**config.mk**
```make
export PLATFORM = ihp-sg13g2
export DESIGN_NAME = mux12_scan_sequencer
export DESIGN_NICKNAME = d
export VERILOG_FILES = /design/src/rtl/mux12_scan_sequencer.sv
export SDC_FILE = /design/constraint.sdc
export NUM_CORES = 1
export LEC_CHECK = 0
export ABC_AREA = 0
export BUFFER_PORTS_ARGS = -buffer_cell sg13g2_buf_2
export CORE_ASPECT_RATIO = 1.5
export CORE_MARGIN = 20
export CORE_UTILIZATION = 40
export CTS_BUF_LIST = sg13g2_buf_4 sg13g2_buf_8 sg13g2_buf_16
export DETAILED_ROUTE_END_ITERATION = 12
export SLEW_MARGIN = 20
export SYNTH_ARGS = -nofsm -noshare
export SYNTH_HDL_FRONTEND = slang
export SYNTH_SLANG_ARGS = --single-unit
```
**constraint.sdc**
```tcl
create_clock -name i_clk -period 4.3 [get_ports i_clk]
set_clock_uncertainty 0.15 [all_clocks]
set_input_delay 0.43 -clock i_clk [delete_from_list [all_inputs] [get_ports i_clk]]
set_output_delay 0.43 -clock i_clk [all_outputs]
set_load 0.02 [all_outputs]
```
**src/rtl/mux12_scan_sequencer.sv**
```systemverilog
// mux12_scan_sequencer: steps a 12:1 selector through enabled channels and assembles a frame word
module mux12_scan_sequencer #(
    parameter int DWELL = 4,
    parameter int CNT_W = 8
) (
    input  logic        i_clk,
    input  logic        i_rst_n,
    input  logic        i_start,
    input  logic        i_stop,
    input  logic        i_continuous,
    input  logic [11:0] i_chan_en,
    input  logic        i_mux_o,
    output logic [3:0]  o_sel,
    output logic        o_busy,
    output logic        o_sample_valid,
    output logic        o_sample_bit,
    output logic [3:0]  o_sample_ch,
    output logic [11:0] o_frame_word,
    output logic        o_frame_done,
    output logic        o_err
);
    typedef enum logic {IDLE, SCAN} state_t;
    state_t           r_state, w_next_state;
    logic [CNT_W-1:0] r_cnt;
    logic [3:0]       r_sel, r_sample_ch;
    logic [11:0]      r_mask, r_accum, r_frame_word;
    logic             r_cont, r_sample_valid, r_sample_bit, r_frame_done, r_err;
    logic [3:0]       w_first_req, w_first_mask, w_next_ch;
    logic             w_has_next, w_go, w_done, w_err;
    logic [11:0]      w_merged;

    // channel search: lowest of the request mask, lowest of the latched mask, next above sel
    always_comb begin
        w_first_req  = 4'd0;
        w_first_mask = 4'd0;
        w_next_ch    = 4'd0;
        w_has_next   = 1'b0;
        for (int i = 11; i >= 0; i--) begin
            if (i_chan_en[i]) w_first_req = 4'(i);
            if (r_mask[i]) w_first_mask = 4'(i);
            if (r_mask[i] && i > int'(r_sel)) begin
                w_next_ch  = 4'(i);
                w_has_next = 1'b1;
            end
        end
    end

    assign w_go     = r_state == IDLE && i_start && !i_stop && |i_chan_en;
    assign w_err    = r_state == IDLE && i_start && !i_stop && ~|i_chan_en;
    assign w_done   = r_state == SCAN && !i_stop && r_cnt == CNT_W'(DWELL - 1);
    assign w_merged = r_accum | (12'(i_mux_o) << r_sel);

    // state register
    always_ff @(posedge i_clk or negedge i_rst_n) begin
        if (!i_rst_n) r_state <= IDLE;
        else          r_state <= w_next_state;
    end

    // next state: stop always wins, a one-shot frame ends on its last channel
    always_comb begin
        w_next_state = r_state;
        if (r_state == IDLE)
            w_next_state = w_go ? SCAN : IDLE;
        else if (i_stop || (w_done && !w_has_next && !r_cont))
            w_next_state = IDLE;
    end

    // datapath: dwell counter, select, accumulation and registered result pulses
    always_ff @(posedge i_clk or negedge i_rst_n) begin
        if (!i_rst_n) begin
            r_cnt          <= '0;
            r_sel          <= 4'd0;
            r_mask         <= 12'd0;
            r_cont         <= 1'b0;
            r_accum        <= 12'd0;
            r_frame_word   <= 12'd0;
            r_sample_valid <= 1'b0;
            r_sample_bit   <= 1'b0;
            r_sample_ch    <= 4'd0;
            r_frame_done   <= 1'b0;
            r_err          <= 1'b0;
        end else begin
            r_sample_valid <= w_done;
            r_frame_done   <= w_done && !w_has_next;
            r_err          <= w_err;
            if (w_done) begin
                r_sample_bit <= i_mux_o;
                r_sample_ch  <= r_sel;
            end
            if (i_stop) begin
                r_cnt   <= '0;
                r_accum <= 12'd0;
            end else if (w_go) begin
                r_mask  <= i_chan_en;
                r_cont  <= i_continuous;
                r_sel   <= w_first_req;
                r_cnt   <= '0;
                r_accum <= 12'd0;
            end else if (r_state == SCAN) begin
                r_cnt <= w_done ? '0 : r_cnt + 1'b1;
                if (w_done && w_has_next) begin
                    r_accum <= w_merged;
                    r_sel   <= w_next_ch;
                end else if (w_done) begin
                    r_frame_word <= w_merged & r_mask;
                    r_accum      <= 12'd0;
                    r_sel        <= r_cont ? w_first_mask : r_sel;
                end
            end
        end
    end

    // outputs
    always_comb begin
        o_sel          = r_sel;
        o_busy         = r_state == SCAN;
        o_sample_valid = r_sample_valid;
        o_sample_bit   = r_sample_bit;
        o_sample_ch    = r_sample_ch;
        o_frame_word   = r_frame_word;
        o_frame_done   = r_frame_done;
        o_err          = r_err;
    end
endmodule
```
# After elaboration in Yosys (flattened, before gate mapping)
# Index checks and enable logic that the tools add are counted.
# word_totals
regBits,58
input_bits,18
out_inout_bits,25
word_cells,130
# op_classes
mux,63
eq_ne,1
n_lt_le_gt_ge,11
bitwise,6
n_reduce_logical,35
shifts,1
n_addsub,1
# ops
op,n
$mux W4,40
$mux W12,5
$mux W8,4
$logic_and A1 B1 Y1,20
$gt A3 B4 Y1 const A,4
$gt A4 B4 Y1 const A,4
$mux W1,14
$and A12 B12 Y12,1
$or A12 B12 Y12,1
$reduce_or A12 Y1,1
$shl A1 B4 Y12,1
$reduce_bool A3 Y1,3
$add A8 B1 Y8 const B,1
$eq A8 B2 Y1 const B,1
$gt A2 B4 Y1 const A,2
$reduce_and A5 Y1,1
$gt A1 B4 Y1 const A,1
$logic_not A1 Y1,4
$not A1 Y1,4
$reduce_and A2 Y1,2
$reduce_and A4 Y1,1
$reduce_bool A4 Y1,1
$reduce_bool A2 Y1,1
$logic_or A1 B1 Y1,1

# Depth between registers and ports, before layout
# Gate-level depths: netlist (run 1).
# depth
depth_word,19
ltp_mapped,9

# Least setup slack after synthesis (run 1)
# No wires, ideal clock.
# synth_path
path_type,in2reg
start,input i_chan_en[2]
end,register r_accum[7]
path_buffers,1
arrival_ps,1366
slack_ps,2662
required_time_ps,4028
cell_stages,7
setup_ps,122
cell_sequence,nor4_1 > nand3_1 > and2_1 > nor3_2 > a21oi_2 > buf_4 > nor2_1
# synth_via
elab_chain_cells,4
elab_cells_between_ends,7
# synth_lines
item,line,source
from (decl),11,"input logic [11:0] i_chan_en,"
$reduce_or A12 Y1 *,48,assign w_go = r_state == IDLE && i_start && !i_stop && |i_chan_en;
$logic_and A1 B1 Y1 *,48,
$reduce_bool A4 Y1 (no line) (tied with other cells),--,
$reduce_and A2 Y1 (no line) / $mux W12 (equally long branches),--,
to (signal assigned),102,r_accum <= w_merged;
to (decl),26,"logic [11:0] r_mask, r_accum, r_frame_word;"
# Every way passes the cells marked *; elsewhere a longest branch is shown, timed or not.
# A chain may end at the register's enable or synchronous reset.

# Worst setup path after layout (run 1)
# layout_path
start,register r_sel[3] (netlist: o_sel[3])
end,register r_frame_word[11] (netlist: o_frame_word[11])
# layout_via
elab_chain_cells,16
elab_cells_between_ends,39
# layout_lines
item,line,source
from (decl),25,"logic [3:0] r_sel, r_sample_ch;"
from (signal assigned),96,r_sel <= w_first_req;
from (signal assigned),103,r_sel <= w_next_ch;
from (signal assigned),107,r_sel <= r_cont ? w_first_mask : r_sel;
$gt A4 B4 Y1,41,if (r_mask[i] && i > int'(r_sel)) begin
$logic_and A1 B1 Y1,41,
$mux W1 (11 in a row),41,
$logic_and A1 B1 Y1,101,if (w_done && w_has_next) begin
$not A1 Y1 (no line),--,
$reduce_and A5 Y1 (no line),--,
to (signal assigned),105,r_frame_word <= w_merged & r_mask;
to (decl),26,
# Parallel ways exist; a longest one is shown, timed or not.

==> results by group, run 1 <==
Layout
  – Ratio of cells with drive above 1 in the final layout: 17.22%
  – Fin util: 50.40%
  – Area delta synth->final: 20.67%
  – Ant. Diodes: 0
  – Net count, final: 438
  – Non-Filler Instances: 424

Detailed routing
  – Vias per std cell: 6.474
  – Drt initial violations: 213
  – Final wirelength: 11400 um
  – DR pass1 iterations: 4
  – WL per Instance: 26.88 um
  – Post-route ant nets: 0
  – # DRC: 0
  – Via count: 2745

Logic synthesis
  – Sequential share of the synthesized area: 50.42%
  – Syn_nets: 366
  – Top-count cell post-synth: dfrbpq_1
  – Cell accounting for the most synthesized area: dfrbpq_1
  – Most used DFF post-synth: dfrbpq_1
  – Synthesized flop and latch total: 58
  – Synthesized area per cell: 16.19 um2
  – Synth Instances: 348
  – Yosys Warn Count: 1
  – Commonest cells in the synthesized netlist: dfrbpq_1, o21ai_1, nor2_1
  – Leading post-synthesis cells by cell area: dfrbpq_1, o21ai_1, nor2_1
  – Post-Syn Area: 5636 um2
  – Synth unique cells: 38
  – Area share of the largest cell type after synthesis: 50.42%

Status
  – Outcome: finished with violations
  – Failing checks: max-fanout violations

Timing
  – Period utilization: 49.09%
  – # setup viols final: 0
  – Final Hold Viols: 0
  – FMAX: 0.4737 GHz
  – Worst Slack Setup Final: 2.189 ns
  – RSZ-0062 raised after global routing: no
  – Max-slew violation count: 0
  – Max-fanout violation count: 1
  – Setup TNS: 0 ns
  – Post-route minimum period: 2.111 ns
  – Max-slew headroom: 80.84%
  – Worst-margin pin slew: 0.4804 ns

Placement
  – IO buf count: 42
  – Dpl ws: 2.220 ns
  – Routability congestion estimate: 0.4955
  – DP HPWL: 9053 um
  – Cell count after placement: 401

Floorplanning
  – Die area: 25380 um2
  – Initial Util: 41.76%
  – Die height: 185.4 um
  – Ports: 43
  – Rows: 37
  – Die Wd: 136.9 um
  – Core Area: 13490 um2
  – Tapcell Cnt: 0

Setup path
  – CP Max Fanout: 8
  – Worst setup EP type: flop
  – Worst r2r src: o_sel[3]
  – Startpoint types: flop
  – Reg-to-reg slack, setup: 2.19 ns
  – Worst setup path start: o_sel[3]
  – Crit path arrival time: 2.12 ns
  – CP required: 4.31 ns
  – Worst Setup Path Type: flop to flop

Global routing
  – GRT Total Usage: 6.455%
  – Remaining global-route overflow: 0
  – First-pass GRT wire length: 17880 um
  – Number of global-route vias before repair: 2739
  – Largest net degree at the start of global routing: 17
  – Initial antenna violation count: 0

Pwr
  – Pwr/cell area: 258.2 nW/um2
  – LEAKAGE: 454.6 nW
  – Worst VDD drop: 0.005273 V
  – Tot Pwr: 1.756 mW

Clocking
  – CTS H-tree lvls: 4
  – PostCTS Resize Cnt: 0
  – # clock sinks: 58
  – Insertion delay to the later sink of the worst-skew pair: 0.29 ns
  – CTS tree: built
  – CTS clk-pin slew, worst paths: 0.03 ns
  – TritonCTS Buffers: 17
  – CTS Buffer Depth: 2
  – Postcts setup bufs: 0
  – Root Buffer: buf_8
  – Cts hold-fix bufs: 0

Hold path
  – Worst Hold Class: flop to flop
  – Hold path start: o_frame_word[10]

Flow run
  – Max-Cap Viols: 0
==> cells by family after synthesis <==
kind of cell | Yosys count | synth area share [%]
muxes | 13 | 4.218
xor gates and xnor gates | 6 | 1.545
and+or+nand+nor | 150 | 23.31
DFF | 58 | 50.42
buffers and inverters | 29 | 4.636
AOI/OAI and AO/OA | 92 | 15.87
==> flip-flops by register name (all words and copies together) (netlist names) <==
name            flops
o_frame_done        1
o_sample_valid      1
o_busy              1
r_cnt               8
o_sel               4
o_err               1
o_sample_bit        1
r_accum            12
r_cont              1
r_mask             12
o_sample_ch         4
o_frame_word       12
==> final cells by class <==
type / instances / area (um2)
clock inverter: 6 / 32.66
fill: 818 / 6693
inverter: 17 / 96.16
multi-input combinational: 261 / 2533
timing repair buffer: 65 / 547.9
sequential: 58 / 2841
clock buffer: 17 / 749.3
==> cell usage in the layout (no fill, tap or decap), types with 3 or more instances in the layout <==
| cell | Yosys | routed |
|---|---|---|
| buf_1 | 4 | 23 |
| inv_1 | 15 | 21 |
| a22oi_1 | 6 | 6 |
| buf_2 | 3 | 42 |
| mux2_1 | 12 | 12 |
| or2_1 | 7 | 7 |
| xnor2_1 | 3 | 3 |
| nor2_1 | 48 | 48 |
| o21ai_1 | 51 | 51 |
| and2_1 | 4 | 4 |
| nand2_2 | 4 | 4 |
| nand3_1 | 9 | 9 |
| nand2_1 | 33 | 33 |
| a221oi_1 | 5 | 5 |
| and3_1 | 3 | 3 |
| nand3b_1 | 4 | 4 |
| xor2_1 | 3 | 3 |
| dfrbpq_1 | 58 | 58 |
| nor2b_1 | 5 | 5 |
| nor3_1 | 8 | 8 |
| nor4_1 | 6 | 6 |
| a21o_1 | 3 | 3 |
| nand2b_1 | 8 | 8 |
| buf_16 | 0 | 16 |
| a21oi_1 | 25 | 25 |
==> critical path, stage by stage, from the launching register on <==
cell	delay, ns
dfrbpq_1	0.22
buf_1	0.17
buf_1	0.15
inv_2	0.08
nand2_1	0.11
o21ai_1	0.15
nor4_2	0.23
nand2_2	0.15
buf_1	0.17
buf_1	0.14
buf_1	0.15
o21ai_1	0.12
==> per-layer routing <==
layer | GRT usage [%] | wire (um) | up-vias
Metal1 | - | - | 1409
Metal2 | 18.01 | 6463 | 1270
Metal3 | 8.919 | 4465 | 66
Metal4 | 0.2444 | 468 | 0
Metal5 | 0 | 0 | -
==> power by group <==
group / switching (mW) / internal (mW) / total, mW
registers: 0.0362 / 0.777 / 0.813
clock network: 0.200 / 0.559 / 0.760
logic: 0.110 / 0.0730 / 0.183
total: 0.346 / 1.41 / 1.76
==> path summary, 6_finish.rpt <==
kind | endpoint | depth (start not counted)
hold / removal | o_frame_word[10] | 2
setup / recovery | o_frame_word[11] | 11
max in group asynchronous | r_mask[11] | 4
setup reg to reg | o_frame_word[11] | 11
min in group asynchronous | r_cnt[3] | 1
hold reg to reg | o_frame_word[10] | 2
==> metrics by stage <==
step | instance area, um2 | hold slack [ns]
5_1_grt | 6800 | 0.1423
3_5_place_dp | 6018 | 0.1261
4_1_cts | 6800 | 0.1343
2_1_floorplan | 5636 | 0.1132
3_3_place_gp | 6018 | 0.1221
6_report | 6800 | 0.1298
Note: power is estimated with default switching activity, not from simulation.
==> run 2, diff against run 1 <==
==> constraint.sdc (replaced) <==
create_clock -name i_clk -period 1.9 [get_ports i_clk]
set_clock_uncertainty 0.15 [all_clocks]
set_input_delay 0.19 -clock i_clk [delete_from_list [all_inputs] [get_ports i_clk]]
set_output_delay 0.19 -clock i_clk [all_outputs]
set_load 0.02 [all_outputs]
==> run 2 against run 1 <==
  * The flow still finishes with violations (max-fanout violations)
  * Core utilization up 2.7 points
  * Flip-flop and latch count unchanged
  * First-iteration DRC count down 16%
  * Die area unchanged
  * Fmax up 20%
  * Largest power group unchanged
  * Count of clock-buffer cells in the layout unchanged
  * Combinational power up 140%
==> results by group, run 2 (synthesis gave the netlist of run 1 again) <==
Global routing
  – Largest net degree at the start of global routing: 17 (unchanged)
  – GRT Total Usage: 6.542% (+0.087 points)
  – Remaining global-route overflow: 0 (unchanged)
  – Number of global-route vias before repair: 2755 (+0.58%)
  – Initial antenna violation count: 0 (unchanged)
  – First-pass GRT wire length: 17900 um (about the same)

Timing
  – Worst Slack Setup Final: 0.1359 ns (-2.053 ns)
  – Setup TNS: 0 ns (unchanged)
  – Max-fanout violation count: 1 (unchanged)
  – FMAX: 0.5669 GHz (+20%)
  – Post-route minimum period: 1.764 ns (-0.3469 ns)
  – Max-slew violation count: 0 (unchanged)
  – Max-slew headroom: 87.50% (+6.7 points)
  – # setup viols final: 0 (unchanged)
  – Worst-margin pin slew: 0.3133 ns (-0.1671 ns)
  – Period utilization: 92.85% (+44 points)
  – Final Hold Viols: 0 (unchanged)
  – RSZ-0062 raised after global routing: no

Layout
  – Non-Filler Instances: 452 (+6.6%)
  – Commonest non-fill, non-tap cell in the layout: dfrbpq_1
  – Fillcell total: 756 (-7.6%)
  – Fin area: 7160 um2 (+5.3%)
  – Net count, final: 466 (+6.4%)
  – Fin util: 53.06% (+2.7 points)
  – Ant. Diodes: 0 (unchanged)
  – Commonest non-fill, non-tap cells in the layout: dfrbpq_1, o21ai_1, nor2_1, buf_2, nand2_1
  – Ratio of cells with drive above 1 in the final layout: 17.48% (+0.26 points)
  – Area delta synth->final: 27.04%

Clocking
  – Root Buffer: buf_8
  – TritonCTS Buffers: 17 (unchanged)
  – CTS tree: built
  – # clock sinks: 58 (unchanged)
  – CTS clk-pin slew, worst paths: 0.03 ns (about the same)
  – Insertion delay to the later sink of the worst-skew pair: 0.30 ns (about the same)
  – CTS Buffer Depth: 2 (unchanged)
  – CTS H-tree lvls: 4 (unchanged)
  – PostCTS Resize Cnt: 0 (unchanged)

Setup path
  – Crit path largest cell delay: 0.29 ns (+0.06 ns)
  – Worst Setup Path Type: flop to flop
  – Cells on worst reg2reg path: 9 (-2)
  – CP Cell Sequence: buf_2 -> nor2_2 -> nand4_1 -> o21ai_1 -> or4_2 -> o21ai_1 -> buf_2 -> nand2_2 -> mux2_1
  – CP max stage cell: dfrbpq_1
  – Startpoint types: flop
  – Reg-to-reg slack, setup: 0.14 ns (-2.05 ns)
  – Worst r2r src: o_sel[3]
  – CP Max Fanout: 8 (unchanged)
  – Crit path arrival time: 1.78 ns (-0.34 ns)
  – CP required: 1.92 ns (-2.39 ns)
  – Worst setup EP type: flop
  – Reg-to-reg endpoint: o_sel[3]

Detailed routing
  – Drt initial violations: 179 (-16%)
  – # DRC: 0 (unchanged)
  – WL per Instance: 25.42 um (-5.4%)
  – Vias per std cell: 6.239 (-3.6%)
  – Post-route ant nets: 0 (unchanged)
  – DR pass1 iterations: 4 (unchanged)
  – Final wirelength: 11490 um (+0.81%)
  – Via count: 2820 (+2.7%)

Pwr
  – LEAKAGE: 443.0 nW (-2.6%)
  – Pwr/cell area: 558.1 nW/um2 (+120%)
  – Gate power share: 11.0% (+0.6 points)
  – Worst VDD drop: 0.005100 V (-3.3%)
  – Clock power frac: 43.0% (-0.3 points)
  – NetSw: 782.5 uW (+130%)
  – Internal: 3.213 mW (+130%)
  – Switching share of power: 19.58% (-0.13 points)
  – Share of power burned in registers: 46.0% (-0.3 points)

Placement
  – IO buf count: 42 (unchanged)
  – Placed cell areas: 6107 um2 (+1.5%)
  – Dpl ws: 0.1572 ns (-2.063 ns)
  – Routability congestion estimate: 0.4921 (-0.69%)
  – DP HPWL: 9019 um (-0.38%)
  – Cell count after placement: 412 (+2.7%)

Floorplanning
  – Ports: 43 (unchanged)
  – Initial Util: 41.76% (unchanged)
  – Die Wd: 136.9 um (unchanged)
  – Core Area: 13490 um2 (unchanged)
  – Tapcell Cnt: 0 (unchanged)
  – Die area: 25380 um2 (unchanged)
  – Rows: 37 (unchanged)
  – Die height: 185.4 um (unchanged)

Hold path
  – End point of the worst hold path: o_busy
  – Hold path depth: 5 (+3)
  – Worst Hold Class: primary input to flop
  – Hold path start: i_start

Status
  – Failing checks: max-fanout violations
  – Outcome: finished with violations

Flow run
  – Max-Cap Viols: 0 (unchanged)
[run 2: critical path: cells and delay by family, from the launching register on]
| kind | cells | cell delay (ns) |
|---|---|---|
| buffers and inverters | 2 | 0.30 |
| multiplexers | 1 | 0.14 |
| AND/OR/NAND/NOR | 4 | 0.50 |
| AO/OA/AOI/OAI | 2 | 0.26 |
| flip-flops | 1 | 0.29 |
[run 2: timing repair]
| action | in CTS | in global routing |
|---|---|---|
| setup buffers | 0 | 1 |
| hold endpoints to repair | 19 | 0 |
| endpoints found under the setup margin | 0 | 1 |
| hold buffers | 16 | 0 |
[run 2: power groups by stage]
stage | Sequential (mW) | Combinational (mW) | Clock (mW)
floorplan | 1.83 | 0.292 | 0
global placement | 1.85 | 0.415 | 0
detailed placement | 1.85 | 0.415 | 0
CTS | 1.84 | 0.437 | 1.74
global route | 1.85 | 0.479 | 1.80
finish | 1.84 | 0.440 | 1.72
[run 2: how the worst max path moves through the flow]
stage / startpoint / end / slack (ns) / cells past startpoint
finish: o_sel[3] / o_sel[3] / 0.14 / 9
global route: i_chan_en[9] / r_accum[5] / 0.04 / 9
CTS: o_sel[3] / o_sel[3] / 0.15 / 8
detailed placement: o_sel[3] / o_sel[3] / 0.16 / 8
global placement: o_sel[3] / o_sel[3] / 0.19 / 7
floorplan: o_sel[2] / o_sel[3] / 0.36 / 8
[run 2: per-stage QoR]
step	power, mW	hold WS, ns
after floorplan	2.124	0.09272
after global placement	2.266	0.1199
after detailed placement	2.268	0.1261
after CTS	4.016	0.1190
after global routing	4.128	0.1428
final	3.996	0.1084
[run 2: per-layer routing]
layer	wire length, um	vias up	track usage [%]
Metal2	6382	1258	18.78
Metal4	696	3	0
Metal1	-	1474	-
Metal5	27	-	0
Metal3	4382	85	8.837
[run 2: area by class of cell]
type / count / area (um2) / share of cell area, %
Sequential cell: 58 / 2841 / 39.69
Multi-Input combinational cell: 261 / 2533 / 35.38
Timing Repair Buffer: 93 / 907.2 / 12.67
Clock buffer: 17 / 749.3 / 10.47
Inverter: 17 / 96.16 / 1.343
Clock inverter: 6 / 32.66 / 0.4562
==> run 3, diff against run 2 <==
--- a/config.mk
+++ b/config.mk
@@ -12,6 +12,7 @@
 export CORE_UTILIZATION = 40
 export CTS_BUF_LIST = sg13g2_buf_4 sg13g2_buf_8 sg13g2_buf_16
 export DETAILED_ROUTE_END_ITERATION = 12
+export RECOVER_POWER = 50
 export SLEW_MARGIN = 20
 export SYNTH_ARGS = -nofsm -noshare
 export SYNTH_HDL_FRONTEND = slang
==> run 3 against run 2 <==
  * The run still ends with max-fanout violations unresolved
  * Critical path depth stayed put
  * Sequential share of layout area up 0.27 points
  * Count of clock-buffer cells in the layout did not move
  * Die area stayed put
  * Worst hold slack better by 0.017 ns
  * Routed wire length fell by 0.36%
  * First-iteration DRC count shrank 6.1%
  * Fmax grew 0.56%
  * Global-route usage stayed put
  * Total power decreased by 0.14%
  * Clock power about the same
  * Cell count is the same
  * Critical endpoint is now r_accum[3]
==> results by group, run 3 (synthesis gave the netlist of run 1 again) <==
Layout
  – Commonest non-fill, non-tap cell in the layout: dfrbpq_1
  – Area delta synth->final: 26.18%
  – Commonest non-fill, non-tap cells in the layout: dfrbpq_1, buf_1, o21ai_1
  – Fillcell total: 774 (+2.4%)
  – Ratio of cells with drive above 1 in the final layout: 11.50% (-6.0 points)
  – Ant. Diodes: 0 (unchanged)
  – Area of the multi-input gates: 2533 um2 (unchanged)
  – Storage element area: 2841 um2 (unchanged)
  – Net count, final: 466 (unchanged)

Floorplanning
  – Die Wd: 136.9 um (unchanged)
  – Die area: 25380 um2 (unchanged)
  – Ports: 43 (unchanged)
  – Tapcell Cnt: 0 (unchanged)
  – Die height: 185.4 um (unchanged)
  – Core Area: 13490 um2 (unchanged)
  – Initial Util: 41.76% (unchanged)
  – Rows: 37 (unchanged)

Pwr
  – LEAKAGE: 441.9 nW (-0.25%)
  – Worst VDD drop: 0.004653 V (-8.8%)
  – Pwr/cell area: 561.1 nW/um2 (+0.55%)

Status
  – Outcome: finished with violations
  – Failing checks: max-fanout violations

Timing
  – Max-slew violation count: 0 (unchanged)
  – Worst-margin pin slew: 0.3133 ns (+0.00004649 ns)
  – FMAX: 0.5700 GHz (+0.56%)
  – Post-route minimum period: 1.754 ns (-0.009794 ns)
  – Max-slew headroom: 87.50% (about the same)
  – Period utilization: 92.33% (-0.52 points)
  – Final Hold Viols: 0 (unchanged)
  – # setup viols final: 0 (unchanged)
  – RSZ-0062 raised after global routing: no
  – Max-fanout violation count: 1 (unchanged)
  – Setup TNS: 0 ns (unchanged)
  – Worst hold slack: 0.1252 ns (+0.01678 ns)

Detailed routing
  – # DRC: 0 (unchanged)
  – Final wirelength: 11450 um (-0.36%)
  – Drt initial violations: 168 (-6.1%)
  – Via count: 2810 (-0.35%)
  – Post-route ant nets: 0 (unchanged)
  – Vias per std cell: 6.217 (-0.35%)
  – WL per Instance: 25.33 um (-0.36%)
  – DR pass1 iterations: 4 (unchanged)

Global routing
  – GRT Total Usage: 6.542% (unchanged)
  – GR peak layer: Metal2
  – Grt Metal4 use: 0% (unchanged)
  – Remaining global-route overflow: 0 (unchanged)
  – Number of global-route vias before repair: 2755 (unchanged)
  – Largest net degree at the start of global routing: 17 (unchanged)
  – Initial antenna violation count: 0 (unchanged)
  – GRT Metal3 Usage: 8.837% (unchanged)
  – Global Route Metal2 Usage: 18.78% (unchanged)
  – First-pass GRT wire length: 17900 um (unchanged)

Setup path
  – Reg-to-reg endpoint: o_sel[3]
  – Worst setup path start: i_chan_en[3]
  – Worst Setup Path Type: primary input to flop
  – Cells on worst reg2reg path: 9 (unchanged)
  – Crit path arrival time: 1.78 ns (about the same)
  – Reg-to-reg slack, setup: 0.15 ns (about the same)
  – CP Max Fanout: 5 (-3)
  – Worst setup EP type: flop
  – Worst r2r src: o_sel[3]
  – Startpoint types: primary input
  – Crit path to: r_accum[3]
  – CP required: 1.92 ns (about the same)

Clocking
  – # clock sinks: 58 (unchanged)
  – PostCTS Resize Cnt: 0 (unchanged)
  – Insertion delay to the later sink of the worst-skew pair: 0.29 ns (about the same)
  – TritonCTS Buffers: 17 (unchanged)
  – CTS clk-pin slew, worst paths: 0.03 ns (about the same)
  – CTS Buffer Depth: 2 (unchanged)
  – CTS H-tree lvls: 4 (unchanged)
  – CTS tree: built
  – Root Buffer: buf_8

Placement
  – DP HPWL: 9019 um (unchanged)
  – IO buf count: 42 (unchanged)
  – Routability congestion estimate: 0.4921 (unchanged)

Flow run
  – Max-Cap Viols: 0 (unchanged)

Hold path
  – Worst Hold Class: primary input to flop
==> run 3: worst min-delay path by stage <==
stage	end	slack [ns]	cells past startpoint	from
after floorplan	r_cnt[0]	0.09	1	i_stop
after global placement	o_frame_word[11]	0.12	2	o_frame_word[11]
after detailed placement	o_frame_word[4]	0.13	2	o_frame_word[4]
after CTS	o_busy	0.12	5	i_start
after global routing	o_busy	0.14	5	i_start
final	o_busy	0.13	5	i_start
==> run 3: final cells by class <==
cell class / count / area share (%)
Clock inverter: 6 / 0.4593
Inverter: 17 / 1.352
Sequential cell: 58 / 39.96
Clock buffer: 17 / 10.54
Timing Repair Buffer: 93 / 12.07
Multi-Input combinational cell: 261 / 35.62
==> run 3: layer usage <==
layer	vias to the layer above	part of all wire [%]	routed length [um]
Metal5	-	0	0
Metal4	0	4.6	524
Metal3	65	38	4400
Metal2	1268	57	6523
Metal1	1477	-	-
==> run 3: through the flow <==
step | power (mW) | utilization (%) | worst slack, ns | std cells | cell area, um2
3_5_place_dp | 2.268 | 45.26 | 0.1572 | 412 | 6107
4_1_cts | 4.016 | 52.99 | 0.1540 | 451 | 7151
6_report | 3.990 | 52.70 | 0.1457 | 452 | 7111
2_1_floorplan | 2.124 | - | 0.3578 | 348 | 5636
5_1_grt | 4.124 | 52.70 | 0.03723 | 452 | 7111
3_3_place_gp | 2.266 | 45.26 | 0.1938 | 412 | 6107
==> run 3: critical path, stage by stage <==
cell           delay (ns)
dlygate4sd3_1        0.36
buf_2                0.09
nor4_1               0.24
nand3_1              0.18
and2_1               0.16
nor3_2               0.22
nor2_1               0.18
a21oi_1              0.11
nor2_1               0.04
==> run 3: repair_timing <==
action / CTS / global route
hold buffers: 16 / 0
hold endpoints to repair: 19 / 0
setup buffers: 0 / 1
setup endpoints to repair: 0 / 1
==> run 3: power by group <==
part	internal, mW	switching (mW)
clock	1.27	0.451
sequential	1.76	0.0781
combinational	0.184	0.252
